===== src/rtl/simple_spi_master.sv =====
`default_nettype none
// ============================================================================
// Module   : simple_spi_master
// Purpose  : SPI master, all CPOL/CPHA modes, selectable bit order, one word
//            per trigger inside a CS frame held while xfer_enable is high.
// Revision : 1.0 - initial release
// ============================================================================
module simple_spi_master #(
    parameter int WORDWIDTH                 = 8,
    parameter int PRESCALER_WIDTH           = 8,
    parameter int SYNCHRONIZE_MISO_FOR_CLKS = 2
) (
    input  logic                       system_clk,
    input  logic                       rst_n,
    input  logic [PRESCALER_WIDTH-1:0] clk_div,
    input  logic                       cpol,
    input  logic                       cpha,
    input  logic                       msb_first,
    input  logic                       xfer_enable,
    input  logic                       xfer_word_trigger,
    output logic                       xfer_word_completed,
    input  logic [WORDWIDTH-1:0]       data_tx,
    output logic [WORDWIDTH-1:0]       data_rx,
    output logic                       spi_cs,
    output logic                       spi_clk,
    input  logic                       spi_miso,
    output logic                       spi_mosi
);
    localparam int c_EDGE_W = $clog2(2 * WORDWIDTH + 1);
    localparam int c_SYNC   = SYNCHRONIZE_MISO_FOR_CLKS;
    localparam logic [c_EDGE_W-1:0] c_EDGES = c_EDGE_W'(2 * WORDWIDTH);
    localparam logic [c_EDGE_W-1:0] c_LAST  = c_EDGE_W'(1);

    typedef enum logic [1:0] {
        ST_IDLE  = 2'd0,
        ST_READY = 2'd1,
        ST_BUSY  = 2'd2
    } state_t;

    state_t                     r_state;
    state_t                     w_state_next;
    logic [PRESCALER_WIDTH-1:0] r_div;
    logic [PRESCALER_WIDTH-1:0] r_cnt;
    logic [c_EDGE_W-1:0]        r_edges;
    logic                       r_phase;
    logic                       r_cpol;
    logic                       r_cpha;
    logic                       r_msb;
    logic [WORDWIDTH-1:0]       r_tx;
    logic [WORDWIDTH-1:0]       r_rx_shift;
    logic [WORDWIDTH-1:0]       r_data_rx;
    logic                       r_mosi;
    logic                       r_done;
    logic [c_SYNC-1:0]          r_sync;
    logic [c_SYNC-1:0]          r_pipe;
    logic [c_SYNC-1:0]          w_pipe_rest;

    logic                       w_busy;
    logic                       w_start;
    logic                       w_toggle;
    logic                       w_sample_edge;
    logic                       w_shift_edge;
    logic                       w_capture;
    logic                       w_finish;
    logic                       w_complete;
    logic                       w_miso;
    logic                       w_next_bit;
    logic [WORDWIDTH-1:0]       w_tx_shifted;
    logic [WORDWIDTH-1:0]       w_rx_next;
    logic [PRESCALER_WIDTH-1:0] w_div_eff;

    assign w_busy        = (r_state == ST_BUSY);
    assign w_start       = (r_state == ST_READY) && xfer_enable && xfer_word_trigger;
    assign w_div_eff     = (clk_div == '0) ? PRESCALER_WIDTH'(1) : clk_div;
    assign w_toggle      = w_busy && (r_cnt == '0) && (r_edges != '0);
    // Sampling edge is leading (phase 0->1) for cpha=0, trailing for cpha=1.
    assign w_sample_edge = w_toggle && (r_phase == r_cpha);
    assign w_shift_edge  = w_toggle && (r_phase != r_cpha) && (r_cpha || (r_edges != c_LAST));
    assign w_miso        = r_sync[c_SYNC-1];
    // Each pending sample matures c_SYNC cycles after its edge, matching synchronizer latency.
    assign w_capture     = w_busy && r_pipe[c_SYNC-1];
    assign w_pipe_rest   = r_pipe << 1;
    assign w_finish      = w_busy && (r_edges == '0) && (w_pipe_rest == '0);
    assign w_complete    = w_finish && xfer_enable;
    assign w_next_bit    = r_msb ? r_tx[WORDWIDTH-1] : r_tx[0];
    assign w_tx_shifted  = r_msb ? (r_tx << 1) : (r_tx >> 1);
    assign w_rx_next     = !w_capture ? r_rx_shift :
                           r_msb ? {r_rx_shift[WORDWIDTH-2:0], w_miso}
                                 : {w_miso, r_rx_shift[WORDWIDTH-1:1]};

    always_ff @(posedge system_clk) begin
        if (!rst_n) begin
            r_state <= ST_IDLE;
        end else begin
            r_state <= w_state_next;
        end
    end

    always_comb begin
        w_state_next = r_state;
        if (!xfer_enable) begin
            w_state_next = ST_IDLE;
        end else begin
            case (r_state)
                ST_IDLE:  w_state_next = ST_READY;
                ST_READY: if (xfer_word_trigger) w_state_next = ST_BUSY;
                ST_BUSY:  if (w_finish) w_state_next = ST_READY;
                default:  w_state_next = ST_IDLE;
            endcase
        end
    end

    always_ff @(posedge system_clk) begin
        if (!rst_n) begin
            r_div      <= '0;
            r_cnt      <= '0;
            r_edges    <= '0;
            r_phase    <= 1'b0;
            r_cpol     <= 1'b0;
            r_cpha     <= 1'b0;
            r_msb      <= 1'b0;
            r_tx       <= '0;
            r_rx_shift <= '0;
            r_data_rx  <= '0;
            r_mosi     <= 1'b0;
            r_done     <= 1'b0;
            r_sync     <= '0;
            r_pipe     <= '0;
        end else begin
            r_sync <= (r_sync << 1) | c_SYNC'(spi_miso);
            r_done <= w_complete;
            if (w_complete) begin
                r_data_rx <= w_rx_next;
            end
            if (w_start) begin
                r_div   <= w_div_eff;
                r_cnt   <= w_div_eff - PRESCALER_WIDTH'(1);
                r_edges <= c_EDGES;
                r_phase <= 1'b0;
                r_cpol  <= cpol;
                r_cpha  <= cpha;
                r_msb   <= msb_first;
                r_pipe  <= '0;
                if (!cpha) begin
                    // cpha=0 presents the first bit before the first edge.
                    r_mosi <= msb_first ? data_tx[WORDWIDTH-1] : data_tx[0];
                    r_tx   <= msb_first ? (data_tx << 1) : (data_tx >> 1);
                end else begin
                    r_tx   <= data_tx;
                end
            end else if (w_busy && xfer_enable) begin
                r_pipe     <= (r_pipe << 1) | c_SYNC'(w_sample_edge);
                r_rx_shift <= w_rx_next;
                if (w_toggle) begin
                    r_phase <= ~r_phase;
                    r_edges <= r_edges - c_LAST;
                    r_cnt   <= r_div - PRESCALER_WIDTH'(1);
                end else if (r_cnt != '0) begin
                    r_cnt <= r_cnt - PRESCALER_WIDTH'(1);
                end
                if (w_shift_edge) begin
                    r_mosi <= w_next_bit;
                    r_tx   <= w_tx_shifted;
                end
            end else begin
                r_phase <= 1'b0;
                r_pipe  <= '0;
            end
        end
    end

    assign spi_cs              = (r_state != ST_IDLE);
    assign spi_clk             = (w_busy ? r_cpol : cpol) ^ r_phase;
    assign spi_mosi            = r_mosi;
    assign data_rx             = r_data_rx;
    assign xfer_word_completed = r_done;

endmodule
`default_nettype wire


===== config.mk =====
export PLATFORM = ihp-sg13g2
export DESIGN_NAME = simple_spi_master
export DESIGN_NICKNAME = d
export VERILOG_FILES = /design/src/rtl/simple_spi_master.sv
export SDC_FILE = /design/constraint.sdc
export NUM_CORES = 1
export LEC_CHECK = 0
export BUFFER_PORTS_ARGS = -buffer_cell sg13g2_buf_1
export CAP_MARGIN = 30
export CORE_ASPECT_RATIO = 1.4
export CORE_MARGIN = 35
export CORE_UTILIZATION = 54
export DETAILED_ROUTE_END_ITERATION = 12
export PLACE_DENSITY = 0.79
export REMOVE_ABC_BUFFERS = 1
export SETUP_SLACK_MARGIN = 0.4
export SYNTH_ARGS = -nofsm -noshare
export SYNTH_HDL_FRONTEND = slang
export SYNTH_SLANG_ARGS = --single-unit

===== constraint.sdc =====
create_clock -name system_clk -period 2.7 [get_ports system_clk]
set_clock_uncertainty 0.1 [all_clocks]
set_input_delay 0 -clock system_clk [delete_from_list [all_inputs] [get_ports system_clk]]
set_output_delay 0 -clock system_clk [all_outputs]
set_load 0.01 [all_outputs]

======== Word level (Yosys, flattened, before mapping) ========
Cells that the tools add are included.
word-level totals
  register bits after elaboration ......... 57
  bits in latches ......................... 0
  memory bits (writable) .................. 0
  bits in read-only memories .............. 0
  bits of input ports ..................... 24
  output and inout port bits .............. 12
  logic and storage cells ................. 96
  memories kept ........................... 0
cells by class
  $add $sub $neg .......................... 4
  multiply operators ...................... 0
  divide/modulo/power cells ............... 0
  order comparisons ....................... 0
  equal/unequal tests ..................... 8
  shift operators ......................... 0
  multiplexer cells ....................... 26
  bitwise gates (word level) .............. 7
  reductions and logical operators ........ 35
operator list
  cell                 number
  $mux 8               13
  $sub 8x1->8 const B  3
  $logic_not 8->1      2
  $mux 5               3
  $reduce_and 2->1     7
  $logic_and 1x1->1    12
  $reduce_bool 2->1    4
  $reduce_bool 8->1    1
  $mux 1               7
  $pmux 2 s3           1
  $logic_not 5->1      1
  $ne 5x1->1 const B   1
  $reduce_bool 5->1    1
  $sub 5x1->5 const B  1
  $logic_not 2->1      2
  $mux 2               2
  $ne 2x2->1 const B   2
  $not 1->1            4
  $or 2x1->2           2
  $reduce_and 3->1     1
  $reduce_bool 3->1    1
  $reduce_or 3->1      1
  $eq 2x1->1 const B   1
  $eq 2x2->1 const B   1
  6 further kinds      6

======== Logic depth before layout (Yosys ltp) ========
Gate-level depths: netlist of the first run.
  depth after elaboration ................. 8
  depth in mapped cells ................... 8
  gate-level depth less buffers ........... 7

======== Worst setup path before layout of the first run ========
Ideal clock, no wire load.
  path kind ............................... reg-to-reg
  start point ............................. reg r_edges[2]
  end point ............................... reg r_cnt[6]
  library setup time ...................... 0.124 ns
  arrival time ............................ 1.325 ns
  data required time ...................... 2.476 ns
  path slack .............................. 1.150 ns
  cell stages (with the launch flop) ...... 8
  path buffers ............................ 0
  period minus slack after synthesis ...... 1.550 ns
  path through ............................ dfrbpq_1 > nor4_2 > and2_2 > o21ai_1 > a221oi_1 > and4_1 > a21o_1 > a21oi_2
between the ends
  word-level cells in the longest chain between the ends .. 5
  elaborated cells between the ends (all ways) .. 7
  those cells by class .................... mux: 3; reduce/logical: 4
ends and longest elaborated chain
  what                      RTL line  RTL
  start: declaration        44        logic [c_EDGE_W-1:0] r_edges;
  start signal: assignment  138       r_edges <= c_EDGES;
  start signal: assignment  156       r_edges <= r_edges - c_LAST;
  $reduce_bool 5->1 *       75        assign w_toggle = w_busy && (r_cnt == '0) && (r_edges != '0);
  $logic_and 1x1->1 *       75
  $mux 8                    154       if (w_toggle) begin
  $mux 8                    151       end else if (w_busy && xfer_enable) begin
  $mux 8                    135       if (w_start) begin
  end signal: assignment    137       r_cnt <= w_div_eff - PRESCALER_WIDTH'(1);
  end signal: assignment    157       r_cnt <= r_div - PRESCALER_WIDTH'(1);
  end signal: assignment    159       r_cnt <= r_cnt - PRESCALER_WIDTH'(1);
  end: declaration          43        logic [PRESCALER_WIDTH-1:0] r_cnt;
Mark *: on every way between the ends. The rest lies on a longest branch, timed or not. The select of a mux whose other input is x is not followed.
A chain may end at the register's enable or synchronous reset.

======== Worst setup path after layout of the first run ========
  start point ............................. reg r_state[1]
  end point ............................... reg r_cnt[7]
between the ends
  word-level cells in the longest chain between the ends .. 6
  elaborated cells between the ends (all ways) .. 13
  those cells by class .................... eq/ne: 2; mux: 3; reduce/logical: 8
ends and longest elaborated chain
  what                             RTL line  RTL
  start: declaration               40        state_t r_state;
  start signal: assignment         95        r_state <= w_state_next;
  $eq 2x2->1                       72        assign w_busy = (r_state == ST_BUSY);
  $logic_and 1x1->1 (2 in series)  75
  $mux 8                           154
  $mux 8                           151
  $mux 8                           135
Several ways; a longest one is shown, not always the timed one. The select of a mux whose other input is x is not followed.

==> impl_results.md, run 1 <==
* Violated checks: max-fanout violations
* Slew at the pin with the worst max-slew slack at 0.393 ns
* Hold depth at 7
* WP data arrival at ~2.1 ns
* Port Buffers at 35
* Status: finished, violations left
* Number of global-route vias before repair at 3138
* Yosys warns at 1
* Commonest cells post-synth: 68 x nand2_1, 65 x a21oi_1, 57 x dfrbpq_1
* Post-synth top area cell: dfrbpq_1
* Max-fanout violation count at 1
* Clock share of power at 0.351
* Max-slew headroom at 0.843
* # nets final at 588
* Unrepaired setup endpoints after global routing: false
* Primary FF master, synth: dfrbpq_1
* R2R setup slack at 0.75 ns
* Clock insertion delay at the later pin of the skew report at ~0.33 ns
* DR vias/cell at 5.78
* Most numerous cell in the Yosys netlist: nand2_1
* Cell internal pwr at about 1700 uW
* P&R area growth vs syn at 26.9%
* IO Pins at 36
* Wire length on Metal2 at 7.59 mm
* Metal3 WL at 4.49 mm
* CTS Sinks at 57
* CP Capture Type: register
* Setup TNS at 0 ns
* Root Buffer: buf_4
* Die Span X at between 150 and 200 um
* Setup ws final at 0.748 ns
* Critical R2R Capture: r_cnt[7]
* Switching Share at 0.167
* CTS tree: done
* Die Span Y at between 150 and 200 um
* Final Hold Fails at 0
* DR vias at 3287
* CP Max Fanout at 7
* Cells after DPL at 514
* Row count at 32
* Final GP Congestion at 0.499
* H-tree Lvls at 4
* Die area at 31100 um^2
* Remaining DRCs at 0
* Synth Cell Area at 6050 um^2
* PwrDens at 262 nW/um^2
* Worst slack, placed at 0.792 ns
* CTS buffer count at 17
* Pre-antenna DRT Iters at 4
* Reg2reg path depth at 9
* Sequential share of power at 0.580
* Core area at 10800 um^2
* Initial Util at 0.561
* Fin. max-slew vios at 0
* Layout Cells excl Fill at 569
* Share of the synthesized area in the top cell type at 0.461
* Max cap viols at 0
* Top cells by area in the synthesized netlist: dfrbpq_1 46%, a21oi_1 9.7%, nand2_1 8.2%, o21ai_1 6.7%, nor2_1 5.0%
* HP Start: data_tx[7]
* Max Clk Rate at around 500 MHz
* Power, Total at 2010 uW
* Startpoint Class: register
* Placed wire-length estimate at 9.43 mm
* Lkg Pwr at 0.231 uW
* Initial antenna violation count at 0
* Max VDD drop at 0.00181 V
* Sequential element share of the synthesized area at 0.461
* Final count of negative-setup-slack endpoints at 0
* Hold Path Class: in -> reg
* Period utilization at 0.723
* Hold EP: r_tx[6]
* Largest net degree at the start of global routing at 17
* Total global routing track utilization at 0.0558
* Share of cells above drive strength 1 at 0.0422
* Clk buf depth at 2
* Sw power at 335 uW
* Combinational power share at 0.069
* WL per Instance at 22.2 um
* Fill cells at about 550
* Tmin final at 1.95 ns
* Tap cells at 0
* Critical R2R Launch: r_state[1]
* Avg Inst Size Synth at 14.6 um^2
* #FFs+latches synth at 57
* Cells after Synth at 415
* Clk pin slew, worst setup/hold paths at 0.03 ns
* Worst hold slack at between 0.02 and 0.025 ns
* ANT cells at 0
* Global-route wire length before repair at 20.1 mm
* GRT overflow at 0
* DRT Wirelength at 12.6 mm
* Synth unique cells at 31
* CP Data Required Time at 2.81 ns
* Kind of critical path: reg -> reg
* Post-route ant nets at 0
* Initial DRC count at 257
* Metal4 routed WL at 561 um
[final cells by class]
cell class | count | area (um^2) | area share
Inverter | 10 | 54.4 | 0.00708
Clock buffer | 17 | 392 | 0.0510
Tie cell | 57 | 414 | 0.0538
Sequential cell | 57 | 2790 | 0.363
Clock inverter | 7 | 38.1 | 0.00496
Timing Repair Buffer | 98 | 992 | 0.129
Multi-Input combinational cell | 323 | 3000 | 0.391
[worst max path at each step]
stage / from / end / slack (ns) / cells after the start
5_1_grt: r_state[1] / r_tx[3] / 0.61 / 8
6_report: r_state[1] / r_cnt[7] / 0.75 / 9
3_5_place_dp: r_state[1] / r_tx[5] / 0.79 / 8
2_1_floorplan: r_state[1] / r_cnt[7] / 0.82 / 7
4_1_cts: r_state[1] / r_tx[0] / 0.76 / 8
3_3_place_gp: r_state[1] / r_tx[3] / 0.85 / 8
[registers in the layout, summed over array words and instances (netlist names), 2 cells and up]
signal / cells
data_rx: 8
r_cnt: 8
r_div: 8
r_edges: 5
r_pipe: 2
r_rx_shift: 8
r_state: 2
r_sync: 2
r_tx: 8
[through the flow]
stage | area [um^2] | utilization
final | 7690 | 0.712
after global routing | 7690 | 0.712
after CTS | 7690 | 0.712
after detailed placement | 6750 | 0.625
after global placement | 6750 | 0.625
after floorplan | 6260 | -
[routing by layer]
layer,track usage,share of wire
Metal5,0,0
Metal4,0,0.044
Metal3,0.0718,0.36
Metal2,0.161,0.60
[critical path, stage by stage (launching register included)]
cell	delay (ns)
dfrbpq_1	0.22
nor2b_1	0.22
buf_1	0.18
buf_1	0.14
a221oi_1	0.09
a221oi_1	0.32
and4_1	0.23
and3_1	0.15
xnor2_1	0.10
a21oi_1	0.07
[power by group through the flow]
stage | logic [uW] | registers, uW | clock network, uW
6_report | 139 | 1170 | 706
5_1_grt | 154 | 1170 | 755
4_1_cts | 136 | 1170 | 718
3_5_place_dp | 108 | 1180 | 0
3_3_place_gp | 106 | 1180 | 0
2_1_floorplan | 67.7 | 1180 | 0
[cells by family (layout without fill, tap and decap cells)]
group,count (synthesis),after routing,share of synthesized area
flip-flops,57,57,0.461
other,1,57,0.00120
AO/OA/AOI/OAI,128,128,0.205
XOR/XNOR,10,10,0.0240
AND/OR/NAND/NOR,178,178,0.246
buffers and inverters,34,132,0.0417
multiplexers,7,7,0.0210
[cells in the final DEF (no fill, tap or decap)]
cell           count
a21o_1             4
a21oi_1           65
a21oi_2            2
a221oi_1           9
a22oi_1            3
and2_1             7
and2_2             1
and3_1             7
and4_1             2
buf_1             67
buf_4              1
buf_8             16
dfrbpq_1          57
dlygate4sd3_1     31
inv_1             17
mux2_1             7
nand2_1           68
nand2_2            1
nand2b_1          15
nand3_1            7
nand3b_1           3
nor2_1            42
nor2b_1           11
nor3_1             4
nor4_1             4
nor4_2             1
o21ai_1           45
or2_1              3
or2_2              2
tiehi             57
xnor2_1            8
xor2_1             2
[repair_timing]
action / in CTS / in global routing
gates resized for setup: 0 / 0
hold buffers: 31 / 0
hold endpoints to repair: 34 / 0
setup buffers: 0 / 0
Power figures use the tool's default switching activity.
==> run 2, diff against run 1 <==
--- a/config.mk
+++ b/config.mk
@@ -5,13 +5,14 @@
 export SDC_FILE = /design/constraint.sdc
 export NUM_CORES = 1
 export LEC_CHECK = 0
+export ABC_AREA = 1
 export BUFFER_PORTS_ARGS = -buffer_cell sg13g2_buf_1
 export CAP_MARGIN = 30
 export CORE_ASPECT_RATIO = 1.4
 export CORE_MARGIN = 35
-export CORE_UTILIZATION = 54
+export CORE_UTILIZATION = 53
 export DETAILED_ROUTE_END_ITERATION = 12
-export PLACE_DENSITY = 0.79
+export PLACE_DENSITY = 0.81
 export REMOVE_ABC_BUFFERS = 1
 export SETUP_SLACK_MARGIN = 0.4
 export SYNTH_ARGS = -nofsm -noshare
==> constraint.sdc (replaced) <==
create_clock -name system_clk -period 1.57 [get_ports system_clk]
set_clock_uncertainty 0.1 [all_clocks]
set_input_delay 0 -clock system_clk [delete_from_list [all_inputs] [get_ports system_clk]]
set_output_delay 0 -clock system_clk [all_outputs]
set_load 0.01 [all_outputs]
==> impl_results.md, run 2 <==
* Initial antenna violation count at 0 (unchanged)
* Power, Total at 3520 uW (was 2010 uW)
* Clk pin slew, worst setup/hold paths at 0.03 ns (about the same)
* DRT Wirelength at 13.7 mm (was 12.6 mm)
* Kind of critical path: reg -> reg (unchanged)
* Port Buffers at 35 (unchanged)
* Share of cells above drive strength 1 at 0.183 (was 0.0422)
* CTS buffer count at 17 (unchanged)
* Die area at 30800 um^2 (was 31100 um^2)
* Initial Util at 0.547 (was 0.561)
* Number of global-route vias before repair at 3335 (was 3138)
* Remaining DRCs at 0 (unchanged)
* Post-route ant nets at 0 (unchanged)
* Top cells by area in the synthesized netlist: dfrbpq_1 48%, nand2_1 8.6%, o21ai_1 8.5%, a21oi_1 7.6%, nor2_1 5.7% (was dfrbpq_1 46%, a21oi_1 9.7%, nand2_1 8.2%, o21ai_1 6.7%, nor2_1 5.0%)
* Placed wire-length estimate at 9.54 mm (was 9.43 mm)
* Setup ws final at 0.00169 ns (was 0.748 ns)
* Synth Cell Area at 5850 um^2 (was 6050 um^2)
* Wire length on Metal2 at 7.67 mm (was 7.59 mm)
* Setup TNS at 0 ns (unchanged)
* Final Hold Fails at 0 (unchanged)
* Yosys warns at 1 (unchanged)
* Sequential element share of the synthesized area at 0.478 (was 0.461)
* WP data arrival at 1.68 ns (was 2.06 ns)
* CTS tree: done (unchanged)
* GRT overflow at 0 (unchanged)
* Post-route cell area at 8390 um^2 (was 7690 um^2)
* CP Max Fanout at 6 (was 7)
* Status: finished, violations left (unchanged)
* # nets final at 657 (was 588)
* CP Capture Type: register (unchanged)
* Total global routing track utilization at 0.0591 (was 0.0558)
* Final count of negative-setup-slack endpoints at 0 (unchanged)
* Core area at 10700 um^2 (was 10800 um^2)
* Primary FF master, synth: dfrbpq_1 (unchanged)
* PwrDens at 420 nW/um^2 (was 262 nW/um^2)
* Hold Path Class: in -> reg (unchanged)
* Most numerous cell in the Yosys netlist: nand2_1 (unchanged)
* Unrepaired setup endpoints after global routing: true (was false)
* Global-route wire length before repair at 21.1 mm (was 20.1 mm)
* Synth unique cells at 31 (unchanged)
* Largest net degree at the start of global routing at 17 (unchanged)
* Max-fanout violation count at 1 (unchanged)
* Slew at the pin with the worst max-slew slack at 0.218 ns (was 0.393 ns)
* Cells after Synth at 425 (was 415)
* IO Pins at 36 (unchanged)
* Die Span X at 159 um (about the same)
* Most common cell after layout, fill and taps aside: buf_1 (was nand2_1)
* Row count at 32 (unchanged)
* #FFs+latches synth at 57 (unchanged)
* Root Buffer: buf_4 (unchanged)
* Dpl cell area at 6880 um^2 (was 6750 um^2)
* Final GP Congestion at 0.512 (was 0.499)
* Tmin final at 1.57 ns (was 1.95 ns)
* Clock insertion delay at the later pin of the skew report at 0.33 ns (about the same)
* CTS Sinks at 57 (unchanged)
* Worst slack, placed at -0.127 ns (was 0.792 ns)
* DR vias/cell at 5.66 (was 5.78)
* Clk buf depth at 2 (unchanged)
* P&R area growth vs syn at 43.4% (was 26.9%)
* Metal3 WL at 4.80 mm (was 4.49 mm)
* WL per Instance at 21.5 um (was 22.2 um)
* Metal4 routed WL at 1.26 mm (was 561 um)
* Initial DRC count at 321 (was 257)
* Max Clk Rate at 638 MHz (was 512 MHz)
* Max cap viols at 0 (unchanged)
* Period utilization at 0.999 (was 0.723)
* Commonest non-fill, non-tap cells in the layout: 91 x buf_1, 57 x tiehi, 56 x inv_1, 56 x nand2_1 (was 68 x nand2_1, 67 x buf_1, 65 x a21oi_1)
* Pre-antenna DRT Iters at 4 (unchanged)
* Fin. max-slew vios at 0 (unchanged)
* H-tree Lvls at 4 (unchanged)
* Startpoint Class: register (unchanged)
* Tap cells at 0 (unchanged)
* Avg Inst Size Synth at 13.8 um^2 (was 14.6 um^2)
* Commonest cells post-synth: 69 x nand2_1, 57 x dfrbpq_1, 55 x inv_1, 55 x o21ai_1, 49 x a21oi_1 (was 68 x nand2_1, 65 x a21oi_1, 57 x dfrbpq_1)
* DR vias at 3613 (was 3287)
* Post-synth top area cell: dfrbpq_1 (unchanged)
* Violated checks: max-fanout violations (unchanged)
* Share of the synthesized area in the top cell type at 0.478 (was 0.461)
* CP Data Required Time at 1.68 ns (was 2.81 ns)
* Max-slew headroom at 0.913 (was 0.843)
* Lkg Pwr at 0.212 uW (was 0.231 uW)
* Max VDD drop at 0.00558 V (was 0.00181 V)
* Die Span Y at 194 um (was 195 um)
* ANT cells at 0 (unchanged)
-- run 2: cell count changes in the layout (fill, tap and decap cells not counted), moves of 8 or more --
cell      delta
buf_2       +17
buf_8       +17
nor2_2      +21
nor2_1      -15
inv_2        +8
a21oi_1     -23
nand2_1     -12
inv_1       +39
nand2_2     +13
nand2b_1    -13
buf_1       +24
o21ai_1     +10
-- run 2: routing by layer --
layer	track usage	share of wire
Metal5	0	0
Metal4	0.00322	0.091
Metal3	0.0742	0.35
Metal2	0.172	0.56
-- run 2: timing repair --
| item | in CTS | in global routing |
|---|---|---|
| setup endpoints to repair | 46 | 48 |
| hold buffers | 25 | 0 |
| setup buffers | 20 | 11 |
| pin swaps | 18 | 19 |
| gates resized for setup | 47 | 48 |
| endpoints found under the hold margin | 34 | 0 |
-- run 2: stage by stage --
step,cells,util,hold slack [ns]
2_1_floorplan,462,-,-0.0206
3_3_place_gp,558,0.644,0.0430
3_5_place_dp,558,0.644,0.0442
4_1_cts,627,0.755,0.0361
5_1_grt,638,0.785,0.100
6_report,638,0.785,0.0729
-- run 2: cell families (layout without fill, tap and decap cells) --
family / after synthesis / count (layout) / share of synthesized area
xor+xnor: 6 / 6 / 0.0149
buf+inv: 78 / 235 / 0.0841
mux: 1 / 1 / 0.00310
other cells: 1 / 57 / 0.00124
compound gates: 122 / 122 / 0.201
simple gates: 160 / 160 / 0.218
flops: 57 / 57 / 0.478
-- run 2: where the power goes --
| group | switching, uW | internal (uW) | total, uW |
|---|---|---|---|
| registers | 11.3 | 2000 | 2010 |
| clock network | 436 | 779 | 1210 |
| logic | 159 | 134 | 294 |
| total | 606 | 2920 | 3520 |
-- run 2: critical path, cell delays in order (launching register included) --
cell	delay, ns
dfrbpq_2	0.19
inv_4	0.03
nand3_1	0.12
nor2_2	0.09
buf_8	0.11
inv_8	0.03
buf_2	0.08
a21oi_1	0.06
nor2b_2	0.12
inv_2	0.03
nor3_2	0.16
buf_2	0.13
xor2_1	0.11
a21oi_1	0.08
-- run 2: cell type report --
cell class | instances | area (um^2)
Clock buffer | 17 | 392
Fill cell | 427 | 2300
Clock inverter | 7 | 38.1
Multi-Input combinational cell | 289 | 2740
Inverter | 59 | 354
Tie cell | 57 | 414
Timing Repair Buffer | 152 | 1650
Sequential cell | 57 | 2800
-- run 2: path summary, 6_finish.rpt --
kind	startpoint	endpoint	slack, ns	cells past startpoint
min reg2reg	r_sync[0]	r_sync[1]	0.17	2
max	r_state[1]	r_cnt[5]	0.002	13
min	xfer_enable	r_edges[2]	0.07	6
max reg2reg	r_state[1]	r_cnt[5]	0.002	13
==> run 3, diff against run 2 <==
--- a/config.mk
+++ b/config.mk
@@ -14,7 +14,8 @@
 export DETAILED_ROUTE_END_ITERATION = 12
 export PLACE_DENSITY = 0.81
 export REMOVE_ABC_BUFFERS = 1
-export SETUP_SLACK_MARGIN = 0.4
+export SETUP_SLACK_MARGIN = 0.2
 export SYNTH_ARGS = -nofsm -noshare
 export SYNTH_HDL_FRONTEND = slang
 export SYNTH_SLANG_ARGS = --single-unit
+export TNS_END_PERCENT = 1
==> impl_results.md, run 3 (synthesis results as in run 2) <==
* CTS tree: done (unchanged)
* Hold Path Class: in -> reg (unchanged)
* Initial antenna violation count at 0 (unchanged)
* IO Pins at 36 (unchanged)
* Max-fanout violation count at 1 (unchanged)
* Setup TNS at 0 ns (unchanged)
* Die Span X at 159 um (unchanged)
* Post-route ant nets at 0 (unchanged)
* P&R area growth vs syn at 36.3% (was 43.4%)
* Dpl cell area at 6880 um^2 (unchanged)
* Pre-antenna DRT Iters at 4 (unchanged)
* Root Buffer: buf_4 (unchanged)
* Row count at 32 (unchanged)
* GRT overflow at 0 (unchanged)
* Critical path, cell by cell: inv_4 -> nand3_1 -> nor2_2 -> buf_8 -> inv_4 -> buf_2 -> a21oi_1 -> nor2b_2 -> inv_2 -> nor3_2 -> buf_2 -> xor2_1 -> a21oi_1 (was inv_4 -> nand3_1 -> nor2_2 -> buf_8 -> inv_8 -> buf_2 -> a21oi_1 -> nor2b_2 -> inv_2 -> nor3_2 -> buf_2 -> xor2_1 -> a21oi_1)
* Crit-path slowest cell: dfrbpq_2 (unchanged)
* Max VDD drop at 0.00590 V (was 0.00558 V)
* Largest net degree at the start of global routing at 17 (unchanged)
* CTS Sinks at 57 (unchanged)
* Final count of negative-setup-slack endpoints at 0 (unchanged)
* CP Max Fanout at 6 (unchanged)
* DRT Wirelength at 12.9 mm (was 13.7 mm)
* Final Hold Fails at 0 (unchanged)
* Finished Core Util at 0.746 (was 0.785)
* Violated checks: max-fanout violations (unchanged)
* Fill cells at 494 (was 427)
* Tmin final at 1.55 ns (was 1.57 ns)
* WL per Instance at 20.7 um (was 21.5 um)
* WP data arrival at 1.66 ns (was 1.68 ns)
* Lkg Pwr at 0.220 uW (was 0.212 uW)
* Max Clk Rate at 644 MHz (was 638 MHz)
* Fin. max-slew vios at 0 (unchanged)
* Max-slew headroom at 0.915 (was 0.913)
* Metal4 routed WL at 952 um (was 1.26 mm)
* Max cap viols at 0 (unchanged)
* Placed wire-length estimate at 9.54 mm (unchanged)
* Post-route cell area at 7970 um^2 (was 8390 um^2)
* Most common cell after layout, fill and taps aside: buf_1 (unchanged)
* Period utilization at 0.988 (was 0.999)
* PwrDens at 440 nW/um^2 (was 420 nW/um^2)
* Initial DRC count at 278 (was 321)
* Clock insertion delay at the later pin of the skew report at 0.33 ns (about the same)
* DR vias/cell at 5.55 (was 5.66)
* Share of cells above drive strength 1 at 0.101 (was 0.183)
* Die Span Y at 194 um (unchanged)
* Total global routing track utilization at 0.0569 (was 0.0591)
* Port Buffers at 35 (unchanged)
* Number of global-route vias before repair at 3220 (was 3335)
* Cells after DPL at 558 (unchanged)
* Initial Util at 0.547 (unchanged)
* Slew at the pin with the worst max-slew slack at 0.213 ns (was 0.218 ns)
* Global-route wire length before repair at 20.2 mm (was 21.1 mm)
* Tap cells at 0 (unchanged)
* Metal3 WL at 4.56 mm (was 4.80 mm)
* Clk buf depth at 2 (unchanged)
* Remaining DRCs at 0 (unchanged)
* Layout Cells excl Fill at 621 (was 638)
* Clk pin slew, worst setup/hold paths at 0.03 ns (about the same)
* CP peak stage delay at 0.19 ns (about the same)
* H-tree Lvls at 4 (unchanged)
* Startpoint Class: register (unchanged)
* Final GP Congestion at 0.512 (unchanged)
* CP Data Required Time at 1.68 ns (about the same)
* Kind of critical path: reg -> reg (unchanged)
* Unrepaired setup endpoints after global routing: true (unchanged)
* Commonest non-fill, non-tap cells in the layout: 91 x buf_1, 66 x nand2_1, 60 x inv_1 (was 91 x buf_1, 57 x tiehi, 56 x inv_1, 56 x nand2_1)
* Status: finished, violations left (unchanged)
* CP Capture Type: register (unchanged)
* # nets final at 640 (was 657)
* Wire length on Metal2 at 7.34 mm (was 7.67 mm)
* DR vias at 3447 (was 3613)
* Core area at 10700 um^2 (unchanged)
* ANT cells at 0 (unchanged)
* Die area at 30800 um^2 (unchanged)
* Power, Total at 3510 uW (was 3520 uW)
* CTS buffer count at 17 (unchanged)
==> run 3: path summary, 6_finish.rpt <==
check	start	to	slack, ns	cells past startpoint
worst min register to register	r_sync[0]	r_sync[1]	0.17	2
worst max register to register	r_state[1]	r_cnt[5]	0.02	13
worst min-delay path	spi_miso	r_sync[0]	0.09	4
worst max-delay path	r_state[1]	r_cnt[5]	0.02	13
==> run 3: repair_timing <==
item                       in CTS  in global routing
pin swaps                       8                  8
setup endpoints to repair      42                 43
setup buffers                   9                  4
gates resized for setup        14                 17
hold buffers                   26                  0
hold endpoints to repair       36                  0
==> run 3: critical path: cells and delay by family, from the launching register on <==
family | cells | cell delay [ns]
AOI/OAI and AO/OA | 2 | 0.14
xor gates and xnor gates | 1 | 0.11
buffers and inverters | 6 | 0.39
DFF | 1 | 0.19
and+or+nand+nor | 4 | 0.49
==> run 3: where the power goes <==
part / switching [uW] / internal [uW]
sequential: 10.9 / 2000
combinational: 151 / 127
clock: 437 / 779
total: 598 / 2910
==> run 3: stage by stage <==
stage	hold slack [ns]	setup slack (ns)
3_5_place_dp	0.0442	-0.127
2_1_floorplan	-0.0206	-0.207
4_1_cts	0.0713	0.0454
6_report	0.0862	0.0184
3_3_place_gp	0.0430	-0.0807
5_1_grt	0.100	-0.0842
==> run 3: metal layers <==
metal / track usage / vias to the layer above / part of all wire
Metal1: - / 1778 / -
Metal2: 0.166 / 1496 / 0.57
Metal3: 0.0716 / 171 / 0.35
Metal4: 0.00263 / 2 / 0.074
Metal5: 0 / - / 0.00070
==> run 3: cell type report <==
class                           count  area (um^2)  area share
Tie cell                           57          414      0.0519
Inverter                           59          339      0.0426
Timing Repair Buffer              135         1380       0.174
Multi-Input combinational cell    289         2610       0.327
Clock inverter                      7         38.1     0.00478
Sequential cell                    57         2800       0.351
Clock buffer                       17          392      0.0492
